**src/rtl/out_collect_pkg.sv**
```systemverilog
// Shared types, default geometry and helpers for the output chunk collector.
// Also hosts the ReLU element function used when OUT_COLLECT_RELU_EN is defined.
package out_collect_pkg;

   localparam int DEF_WIDTH      = 16;
   localparam int DEF_FRAC_WIDTH = 8;
   localparam int DEF_CHUNK_SIZE = 4;
   localparam int DEF_NUM_CORES  = 2;
   localparam int DEF_NUM_WORDS  = 6;

   localparam int CHUNK_W = DEF_WIDTH * DEF_CHUNK_SIZE;

   typedef enum logic {
      S_RUN  = 1'b0,
      S_DONE = 1'b1
   } state_t;

   // A 1-value counter still needs a 1-bit register.
   function automatic int idx_width(input int n);
      return (n > 1) ? $clog2(n) : 1;
   endfunction

   // Elements are carried zero-extended in 64 bits; w selects the sign bit.
   function automatic logic [63:0] relu_elem(input logic [63:0] v, input int unsigned w);
      logic [63:0] r;
      r = v[w-1] ? 64'd0 : v;
      return r;
   endfunction

endpackage

```
**src/rtl/out_chunk_collector_if.sv**
```systemverilog
// Wide-word input and chunk-stream output of the collector in one bundle.
// slave is the collector side; master is the upstream/downstream environment.
interface out_chunk_collector_if #(
   parameter int WIDTH      = 16,
   parameter int CHUNK_SIZE = 4,
   parameter int NUM_CORES  = 2
);
   localparam int CW = WIDTH * CHUNK_SIZE;
   localparam int DW = CW * NUM_CORES;

   logic          in_valid;
   logic          in_ready;
   logic [DW-1:0] in_data;
   logic          m_valid;
   logic          m_ready;
   logic [CW-1:0] m_data;
   logic          m_last;
   logic          done;

   modport slave (
      input  in_valid, in_data, m_ready,
      output in_ready, m_valid, m_data, m_last, done
   );

   modport master (
      output in_valid, in_data, m_ready,
      input  in_ready, m_valid, m_data, m_last, done
   );

endinterface

```
**src/rtl/out_chunk_collector_wide_fifo2.sv**
```systemverilog
// Two-entry FIFO of wide result words; callers gate push on count!=2 and pop on count!=0.
module wide_fifo2 #(
   parameter int DW = 128
) (
   input  logic          clk,
   input  logic          rst,
   input  logic          i_push,
   input  logic [DW-1:0] i_wdata,
   input  logic          i_pop,
   output logic [DW-1:0] o_head,
   output logic [1:0]    o_count
);

   logic [DW-1:0] r_mem [2];
   logic          r_wr_ptr;
   logic          r_rd_ptr;
   logic [1:0]    r_count;

   always_ff @(posedge clk) begin
      if (i_push) begin
         r_mem[r_wr_ptr] <= i_wdata;
      end
   end

   always_ff @(posedge clk) begin
      if (rst) begin
         r_wr_ptr <= 1'b0;
         r_rd_ptr <= 1'b0;
         r_count  <= 2'd0;
      end else begin
         if (i_push) r_wr_ptr <= ~r_wr_ptr;
         if (i_pop)  r_rd_ptr <= ~r_rd_ptr;
         case ({i_push, i_pop})
            2'b10:   r_count <= r_count + 2'd1;
            2'b01:   r_count <= r_count - 2'd1;
            default: r_count <= r_count;
         endcase
      end
   end

   assign o_head  = r_mem[r_rd_ptr];
   assign o_count = r_count;

endmodule

```
**src/rtl/out_chunk_collector.sv**
```systemverilog
// Buffers wide result words and serialises them one chunk per beat, flagging the matrix end.
// Optional OUT_COLLECT_RELU_EN clamps negative output elements to zero.
//
//   state  | meaning
//   S_RUN  | normal buffering and emission
//   S_DONE | one cycle after the m_last beat; drives done, traffic continues
module out_chunk_collector
   import out_collect_pkg::*;
#(
   parameter int WIDTH      = DEF_WIDTH,
   parameter int FRAC_WIDTH = DEF_FRAC_WIDTH,
   parameter int CHUNK_SIZE = DEF_CHUNK_SIZE,
   parameter int NUM_CORES  = DEF_NUM_CORES,
   parameter int NUM_WORDS  = DEF_NUM_WORDS
) (
   input logic                  clk,
   input logic                  rst,
   out_chunk_collector_if.slave bus
);

   localparam int L_CHUNK_W = WIDTH * CHUNK_SIZE;
   localparam int L_DATA_W  = L_CHUNK_W * NUM_CORES;
   localparam int IDX_W     = idx_width(NUM_CORES);
   localparam int CNT_W     = idx_width(NUM_WORDS);
   localparam logic [IDX_W-1:0] LAST_CORE = IDX_W'(NUM_CORES - 1);
   localparam logic [CNT_W-1:0] LAST_WORD = CNT_W'(NUM_WORDS - 1);

   if (NUM_WORDS < 1) begin : g_bad_words
      $error("out_chunk_collector: NUM_WORDS must be at least 1");
   end
   if (FRAC_WIDTH >= WIDTH) begin : g_bad_frac
      $error("out_chunk_collector: FRAC_WIDTH must be below WIDTH");
   end

   logic [1:0]           w_count;
   logic [L_DATA_W-1:0]  w_head;
   logic                 w_push;
   logic                 w_pop;
   logic                 w_m_valid;
   logic                 w_beat;
   logic                 w_m_last;
   logic                 w_last_beat;
   logic                 w_done;
   logic [L_CHUNK_W-1:0] w_slice;
   logic [L_CHUNK_W-1:0] w_chunk;
   state_t               r_state;
   state_t               w_state_nxt;
   logic [IDX_W-1:0]     r_core_idx;
   logic [CNT_W-1:0]     r_word_cnt;

   wide_fifo2 #(
      .DW (L_DATA_W)
   ) u_fifo (
      .clk     (clk),
      .rst     (rst),
      .i_push  (w_push),
      .i_wdata (bus.in_data),
      .i_pop   (w_pop),
      .o_head  (w_head),
      .o_count (w_count)
   );

   assign bus.in_ready = (w_count != 2'd2);
   assign w_push       = bus.in_valid & bus.in_ready;
   assign w_m_valid    = (w_count != 2'd0);
   assign w_beat       = w_m_valid & bus.m_ready;
   assign w_pop        = w_beat & (r_core_idx == LAST_CORE);
   assign w_m_last     = w_m_valid & (r_word_cnt == LAST_WORD) & (r_core_idx == LAST_CORE);
   assign w_last_beat  = w_beat & w_m_last;

   assign w_slice = w_head[r_core_idx*L_CHUNK_W +: L_CHUNK_W];

`ifdef OUT_COLLECT_RELU_EN
   if (WIDTH > 64) begin : g_bad_relu_width
      $error("out_chunk_collector: ReLU path supports WIDTH up to 64");
   end

   always_comb begin
      logic [63:0] v_elem;
      w_chunk = '0;
      v_elem  = '0;
      for (int e = 0; e < CHUNK_SIZE; e++) begin
         v_elem = relu_elem(64'(w_slice[e*WIDTH +: WIDTH]), WIDTH);
         w_chunk[e*WIDTH +: WIDTH] = v_elem[WIDTH-1:0];
      end
   end
`else
   assign w_chunk = w_slice;
`endif

   // Stale FIFO contents stay hidden while nothing is buffered.
   assign bus.m_data  = w_m_valid ? w_chunk : '0;
   assign bus.m_valid = w_m_valid;
   assign bus.m_last  = w_m_last;
   assign bus.done    = w_done;

   always_ff @(posedge clk) begin
      if (rst) begin
         r_core_idx <= '0;
         r_word_cnt <= '0;
      end else if (w_beat) begin
         if (r_core_idx == LAST_CORE) begin
            r_core_idx <= '0;
            r_word_cnt <= (r_word_cnt == LAST_WORD) ? '0 : r_word_cnt + CNT_W'(1);
         end else begin
            r_core_idx <= r_core_idx + IDX_W'(1);
         end
      end
   end

   always_ff @(posedge clk) begin
      if (rst) begin
         r_state <= S_RUN;
      end else begin
         r_state <= w_state_nxt;
      end
   end

   always_comb begin
      w_state_nxt = r_state;
      w_done      = 1'b0;
      case (r_state)
         S_RUN: begin
            if (w_last_beat) w_state_nxt = S_DONE;
         end
         S_DONE: begin
            w_done      = 1'b1;
            w_state_nxt = S_RUN;
         end
         default: w_state_nxt = S_RUN;
      endcase
   end

endmodule

```
**src/flat_wrapper.sv**
```systemverilog
// flat-port wrapper written by rule: the top's interface ports become plain ports
module out_chunk_collector_flat import out_collect_pkg::*;
#(
   parameter int WIDTH      = DEF_WIDTH,
   parameter int FRAC_WIDTH = DEF_FRAC_WIDTH,
   parameter int CHUNK_SIZE = DEF_CHUNK_SIZE,
   parameter int NUM_CORES  = DEF_NUM_CORES,
   parameter int NUM_WORDS  = DEF_NUM_WORDS
)
  (clk, rst, bus_in_valid, bus_in_data, bus_m_ready, bus_in_ready, bus_m_valid, bus_m_data, bus_m_last, bus_done);
  out_chunk_collector_if #(.WIDTH(WIDTH), .CHUNK_SIZE(CHUNK_SIZE), .NUM_CORES(NUM_CORES)) bus_i ();
  input logic clk;
  input logic rst;
  input wire logic [$bits(bus_i.in_valid)-1:0] bus_in_valid;
  input wire logic [$bits(bus_i.in_data)-1:0] bus_in_data;
  input wire logic [$bits(bus_i.m_ready)-1:0] bus_m_ready;
  output wire logic [$bits(bus_i.in_ready)-1:0] bus_in_ready;
  output wire logic [$bits(bus_i.m_valid)-1:0] bus_m_valid;
  output wire logic [$bits(bus_i.m_data)-1:0] bus_m_data;
  output wire logic [$bits(bus_i.m_last)-1:0] bus_m_last;
  output wire logic [$bits(bus_i.done)-1:0] bus_done;
  assign bus_i.in_valid = bus_in_valid;
  assign bus_i.in_data = bus_in_data;
  assign bus_i.m_ready = bus_m_ready;
  assign bus_in_ready = bus_i.in_ready;
  assign bus_m_valid = bus_i.m_valid;
  assign bus_m_data = bus_i.m_data;
  assign bus_m_last = bus_i.m_last;
  assign bus_done = bus_i.done;
  out_chunk_collector #(.WIDTH(WIDTH), .FRAC_WIDTH(FRAC_WIDTH), .CHUNK_SIZE(CHUNK_SIZE), .NUM_CORES(NUM_CORES), .NUM_WORDS(NUM_WORDS)) u_core (.clk(clk), .rst(rst), .bus(bus_i));
endmodule
```
**config.mk**
```make
export PLATFORM = asap7
export DESIGN_NAME = out_chunk_collector_flat
export DESIGN_NICKNAME = d
export VERILOG_FILES = /design/src/rtl/out_collect_pkg.sv /design/src/rtl/out_chunk_collector_if.sv /design/src/rtl/out_chunk_collector_wide_fifo2.sv /design/src/rtl/out_chunk_collector.sv /design/src/flat_wrapper.sv
export SDC_FILE = /design/constraint.sdc
export NUM_CORES = 1
export LEC_CHECK = 0
export ABC_AREA = 0
export ABC_CLOCK_PERIOD_IN_PS = 456
export BUFFER_PORTS_ARGS = -buffer_cell BUFx2_ASAP7_75t_R
export CORE_ASPECT_RATIO = 1.25
export CORE_MARGIN = 1
export CORE_UTILIZATION = 40
export CORNER = WC
export DETAILED_ROUTE_END_ITERATION = 6
export PLACE_DENSITY_LB_ADDON = 0.3
export SLEW_MARGIN = 20
export SYNTH_ARGS = -nofsm -noshare
export SYNTH_HDL_FRONTEND = slang
export SYNTH_HIERARCHICAL = 1
export SYNTH_MINIMUM_KEEP_SIZE = 0
export SYNTH_SLANG_ARGS = --single-unit
```
**constraint.sdc**
```tcl
# times in ps, capacitances in fF
create_clock -name clk -period 456 [get_ports clk]
set_clock_uncertainty 10 [all_clocks]
set_input_delay 0 -clock clk [delete_from_list [all_inputs] [get_ports clk]]
set_output_delay 0 -clock clk [all_outputs]
set_load 1 [all_outputs]
```
==> results of run 1 <==
-- timing repair --
action / CTS / global route
setup endpoints to repair: 66 / 147
pin swaps: 1 / 2
hold endpoints to repair: 266 / 130
setup buffers: 1 / 1
gates cloned: 2 / 1
resized for setup: 51 / 31
hold buffers: 374 / 223
-- final timing paths --
| path | from | to | slack [ps] | cells past startpoint |
|---|---|---|---|---|
| worst max-delay path | flop | bus_m_data[9] | -66 | 8 |
| worst min register to register | u_core/u_fifo/r_mem[0][116] | u_core/u_fifo/r_mem[0][116] | 91 | 2 |
| worst max register to register | u_core/u_fifo/o_count[0] | u_core/u_fifo/r_mem[1][62] | 19 | 10 |
| worst min-delay path | bus_in_data[123] | u_core/u_fifo/r_mem[0][123] | 4 | 6 |
-- kinds of logic (layout without fill, tap and decap cells) --
group,Yosys count,after routing
buffers and inverters,245,1022
XOR/XNOR,4,4
AO/OA/AOI/OAI,456,456
AND/OR/NAND/NOR,537,537
flip-flops,266,266
-- flip-flops by register name, summed over array words and instances (netlist names), named ones only --
name,cells
u_core/u_fifo/r_mem,256
u_core/r_word_cnt,3
u_core/u_fifo/o_count,2
u_core/r_core_idx,1
u_core/r_state,1
u_core/u_fifo/r_rd_ptr,1
u_core/u_fifo/r_wr_ptr,1
-- synthesized netlist by cell type, drive strengths merged --
cell type / number
BUF: 107
OR3: 1
NOR3: 1
AND3: 4
NOR2: 262
OAI21: 3
AND5: 1
AND2: 131
INV: 138
DFFHQN: 266
AOI21: 2
OR5: 1
NAND2: 132
AND4: 1
OR2: 3
XNOR2: 3
AO21: 320
OA31: 1
OA21: 130
XOR2: 1
-- through the flow --
stage               hold slack [ps]  setup TNS [ps]  instance area (µm²)  total power, mW  worst slack [ps]
global route                  0.288           -4737                  253             2.18             -84.5
finish                         3.56           -3569                  253             2.10             -66.4
detailed placement             30.7               0                  200             1.60              9.09
CTS                            -102           -3667                  236             2.07             -62.9
floorplan                     -15.2               0                  184             1.50              37.9
global placement               30.4               0                  200             1.59              17.7
-- power groups by stage --
stage	combinational (mW)	clock, mW	sequential (mW)
6_report	0.754	0.429	0.920
4_1_cts	0.718	0.435	0.920
2_1_floorplan	0.578	0	0.926
5_1_grt	0.796	0.450	0.929
3_5_place_dp	0.665	0	0.935
3_3_place_gp	0.659	0	0.935
-- critical path, delay by kind of cell, from the launching register on --
family / cells / cell delay [ps]
buffers and inverters: 3 / 120
DFF: 1 / 120
AOI/OAI and AO/OA: 2 / 58
and+or+nand+nor: 3 / 80
-- layer usage --
| layer | part of all wire [%] | track usage, % | up-vias |
|---|---|---|---|
| M1 | - | - | 6293 |
| M2 | 40 | 19.0 | 7571 |
| M3 | 50 | 17.5 | 532 |
| M4 | 6.2 | 1.68 | 143 |
| M5 | 3.6 | 2.24 | 0 |
| M6 | 0 | 0 | 0 |
| M7 | 0 | 0 | - |
-- area by class of cell --
cell class              count  area share, %
clock buffers              24           2.46
clock inverters             4          0.288
inverters                 138           2.40
multi-input cells         997           35.7
flip-flops and latches    266           30.6
well taps                 176           2.02
repair buffers            856           26.5
==> results.json, run 1 <==
{
  "status": "finished with violations",
  "violations": "setup timing",
  "first_pass_iters": 4,
  "cts_tree": "done",
  "multi_input_area_um2": 90.6,
  "drc_errors": 0,
  "wl_m3_um": 2060,
  "power_frac_seq_pct": 43.7,
  "yosys_warnings": 34,
  "yosysUniqueCellTypes": 29,
  "synthesis.nets": 1640,
  "vias": 14539,
  "p_sw_share_pct": 28.6,
  "wl_m4_um": 256,
  "synth_comb_area_leader": "simple AND/OR/NAND/NOR gates",
  "wl_um": 4140,
  "grt_use_total_pct": 8.35,
  "stdcell_count": 2461,
  "synth_area_leaders": "DFFHQNx1, AO21x1, NOR2x1, OA21x2, NAND2x1",
  "root_buffer": "BUFx8",
  "h-tree-depth": 1,
  "synth_xor_area_share_pct": 0.348,
  "layout-drive-gt1-share_pct": 51.4,
  "start_kind": "flop",
  "drtIter0Drc": 268,
  "clkSinkCount": 266,
  "crit_path_cell_trace": "BUFx6f, BUFx6f, NAND2x1, OA21x2, AND2x2, AO21x1, AND2x2, BUFx2",
  "ioPinCount": 200,
  "netlist_area_um2": 184,
  "finalCritPeriodShare_pct": 115,
  "setup_ws_ps": -66.4,
  "core.rowCount": 88,
  "grt_pass1_wl_um": 6160,
  "endpoint_kind": "primary output",
  "slew_headroom_pct": 51.9,
  "wl_m2_um": 1670,
  "synth_compound_area_share_pct": 22.9,
  "grt_setup_unrepaired": "yes",
  "overflow": 0,
  "worstSetupPathType": "flop to primary output",
  "synth.ff_latch_count": 266,
  "final_common_cell": "BUFx2",
  "cts_buffers": 17,
  "die_area_um2": 551,
  "synth_fa_ha_area_share_pct": 0,
  "gp_congestion": 0.533,
  "num_antenna_cells": 0,
  "port_buffers": 199,
  "vdd_drop_max_uv": 2770,
  "period_minus_slack_ps": 522,
  "nNetsFinal": 2408,
  "worst_slew_pin_slew_ps": 154,
  "max-clock-path-buffers": 3,
  "crit_path_top_delay_cell": "DFFHQNx3",
  "grt_max_degree": 66,
  "synth.avg_cell_area_um2": 0.122,
  "coreArea_um2": 455,
  "hpwlAfterDp_um": 2440,
  "p_int_mw": 1.50,
  "grt_pass1_vias": 13149,
  "total_leakage_power_nw": 3150,
  "setup_viol": 64,
  "final_util_pct": 55.7,
  "power-per-cell-area_nw_per_um2": 8300,
  "clock_latency_ps": 123,
  "cap_violations": 0,
  "die_y_um": 26.0,
  "hp-class": "input pin to flop",
  "combPwrFrac_pct": 35.9,
  "hold_violations": 0,
  "synthSimpleGateAreaFrac_pct": 25.8,
  "fp.dieW_um": 21.2,
  "ant_nets": 0,
  "initial_core_util_pct": 40.5,
  "synth_cells": 1508,
  "wire_per_inst_um": 1.68,
  "viasPerCell": 5.91,
  "required_ps": 446,
  "fmax_ghz": 1.91,
  "pwr-share-clk_pct": 20.4,
  "dp.cells": 1831,
  "synth_top_cell_by_area": "DFFHQNx1",
  "yosysSeqAreaShare_pct": 42.1,
  "slew_viol_final": 0,
  "ff_latch_area_um2": 77.6,
  "areaGrowthSynthToFinish_pct": 37.5,
  "cts.clk_slew.worst_paths_ps": 27,
  "cp_max_fo": 14,
  "most-common-layout-cells": "BUFx2, AO21x1, DFFHQNx1, NOR2x1, INVx1",
  "cp.arrival_ps": 512,
  "switchingPower_mw": 0.602,
  "cp_slowest_stage_delay_ps": 120,
  "yosysTopAreaCellShare_pct": 42.1,
  "fill_cells": 2235
}
No activity file was read; power rests on OpenSTA's default activity.
==> inputs of run 2 (changes only) <==
--- a/config.mk
+++ b/config.mk
@@ -14,6 +14,7 @@
 export CORNER = WC
 export DETAILED_ROUTE_END_ITERATION = 6
 export PLACE_DENSITY_LB_ADDON = 0.3
+export REMOVE_ABC_BUFFERS = 1
 export SLEW_MARGIN = 20
 export SYNTH_ARGS = -nofsm -noshare
 export SYNTH_HDL_FRONTEND = slang
==> results.json, run 2 (synthesis gave the netlist of run 1 again) <==
{
  "ant_nets": 0,
  "critPathBufInv": 4,
  "total_power_mw": 2.14,
  "violations": "setup timing",
  "largest_register_ffs": 256,
  "regToRegEndpoint": "u_core/u_fifo/r_mem[1][37]",
  "vias": 14437,
  "grt_max_degree": 39,
  "crit_path_top_delay_cell": "DFFHQNx3",
  "num_antenna_cells": 0,
  "hold_violations": 0,
  "fmax_ghz": 1.90,
  "r2r.worst_path.cells": 10,
  "first_pass_iters": 4,
  "ioPinCount": 200,
  "status": "finished with violations",
  "period_minus_slack_ps": 526,
  "path_delay_family": "buffers and inverters",
  "fill_cells": 2255,
  "finalCritPeriodShare_pct": 115,
  "final_common_cell": "BUFx2",
  "cts_buffers": 16,
  "layout-drive-gt1-share_pct": 51.4,
  "slew_viol_final": 0,
  "initial_core_util_pct": 40.5,
  "grt_setup_unrepaired": "yes",
  "place_ws_ps": 11.4,
  "drc_errors": 0,
  "r2r-start": "u_core/u_fifo/o_count[0]",
  "max-clock-path-buffers": 3,
  "holdPathEnd": "u_core/u_fifo/r_mem[1][66]",
  "grt_pass1_vias": 13453,
  "slew_headroom_pct": 52.9,
  "tns_ps": -3869,
  "die_area_um2": 551,
  "worst_slew_pin_slew_ps": 151,
  "hold_start": "bus_in_data[66]",
  "most-common-layout-cells": "BUFx2, AO21x1, DFFHQNx1, NOR2x1, INVx1",
  "h-tree-depth": 1,
  "busiest_layer": "M2",
  "endpoint_kind": "primary output",
  "m3_usage_pct": 18.3,
  "cp.arrival_ps": 516,
  "start_kind": "flop",
  "fp.dieW_um": 21.2,
  "coreArea_um2": 455,
  "nNetsFinal": 2367,
  "vdd_drop_max_uv": 3050,
  "setup_ws_ps": -69.7,
  "hp-class": "input pin to flop",
  "clkSinkCount": 266,
  "worstSetupPathType": "flop to primary output",
  "m2_usage_pct": 19.8,
  "viasPerCell": 5.97,
  "grt_use_total_pct": 8.63,
  "whs_path_depth": 6,
  "ff2ff_setup_slack_ps": 16,
  "required_ps": 446,
  "cap_violations": 0,
  "power-per-cell-area_nw_per_um2": 8360,
  "grt_pass1_wl_um": 6360,
  "core.rowCount": 88,
  "hpwlAfterDp_um": 2430,
  "setup_viol": 64,
  "cp_max_fo": 8,
  "total_leakage_power_nw": 3340,
  "cts_tree": "done",
  "areaGrowthSynthToFinish_pct": 39.1,
  "crit_path_cell_trace": "BUFx6f, BUFx12f, BUFx12f, OA21x2, AND2x2, AO21x1, AND2x2, BUFx3",
  "port_buffers": 199,
  "cp_slowest_stage_delay_ps": 119,
  "overflow": 0,
  "wl_um": 4160,
  "top_register": "u_core/u_fifo/r_mem",
  "gp_congestion": 0.534,
  "drtIter0Drc": 310,
  "grt_util_m4_pct": 1.64,
  "clock_latency_ps": 120,
  "cts.clk_slew.worst_paths_ps": 23,
  "die_y_um": 26.0,
  "wire_per_inst_um": 1.72,
  "root_buffer": "BUFx8"
}
run 2: tightest hold or removal path: stages:
cell and delay [ps]:
BUFx2 23, BUFx2 26, BUFx2 26, BUFx2 26
BUFx2 28, AO21x1 30
run 2: worst max path at each step:
stage                                   startpoint                          to  slack [ps]  cells past startpoint
after floorplan                               flop               bus_m_data[0]       -1268                      4
after global placement    u_core/u_fifo/o_count[1]  u_core/u_fifo/r_mem[0][33]          17                      7
after detailed placement  u_core/u_fifo/o_count[1]  u_core/u_fifo/r_mem[0][70]          11                      7
after CTS                                     flop               bus_m_data[8]         -71                      8
after global routing                          flop               bus_m_data[8]         -87                      8
final                                         flop              bus_m_data[61]         -70                      8
run 2: layout make-up:
| type | instances | area, µm² | area share (%) |
|---|---|---|---|
| multi-input combinational | 997 | 91.8 | 35.8 |
| clock inverter | 1 | 0.0729 | 0.0284 |
| inverter | 138 | 6.08 | 2.37 |
| clock buffer | 26 | 7.25 | 2.83 |
| tap | 176 | 5.13 | 2.00 |
| timing repair buffer | 816 | 68.4 | 26.7 |
| sequential | 266 | 77.6 | 30.3 |
run 2: what timing repair did:
item	CTS	global route
hold buffers	379	153
gates resized for setup	133	39
setup buffers	9	2
pin swaps	21	12
cloned	20	1
endpoints found under the setup margin	66	223
hold endpoints to repair	266	100
run 2: power breakdown:
part | internal [mW] | switching (mW)
Combinational | 0.473 | 0.292
Sequential | 0.806 | 0.117
Clock | 0.263 | 0.188
run 2: metrics by stage:
stage	util [%]	instance area, µm²	std cells	hold slack [ps]
5_1_grt	56.3	256	2420	2.80
3_3_place_gp	43.9	200	1830	30.5
2_1_floorplan	-	174	1401	-18.7
6_report	56.3	256	2420	7.82
3_5_place_dp	43.9	200	1830	30.5
4_1_cts	53.4	243	2265	-97.1
run 2: metal layers:
layer,share of wire (%),vias up,routed length (µm)
M7,0,-,0
M6,0,0,0
M5,4.1,6,169
M4,5.7,150,237
M3,50,569,2060
M2,41,7501,1690
M1,-,6211,-
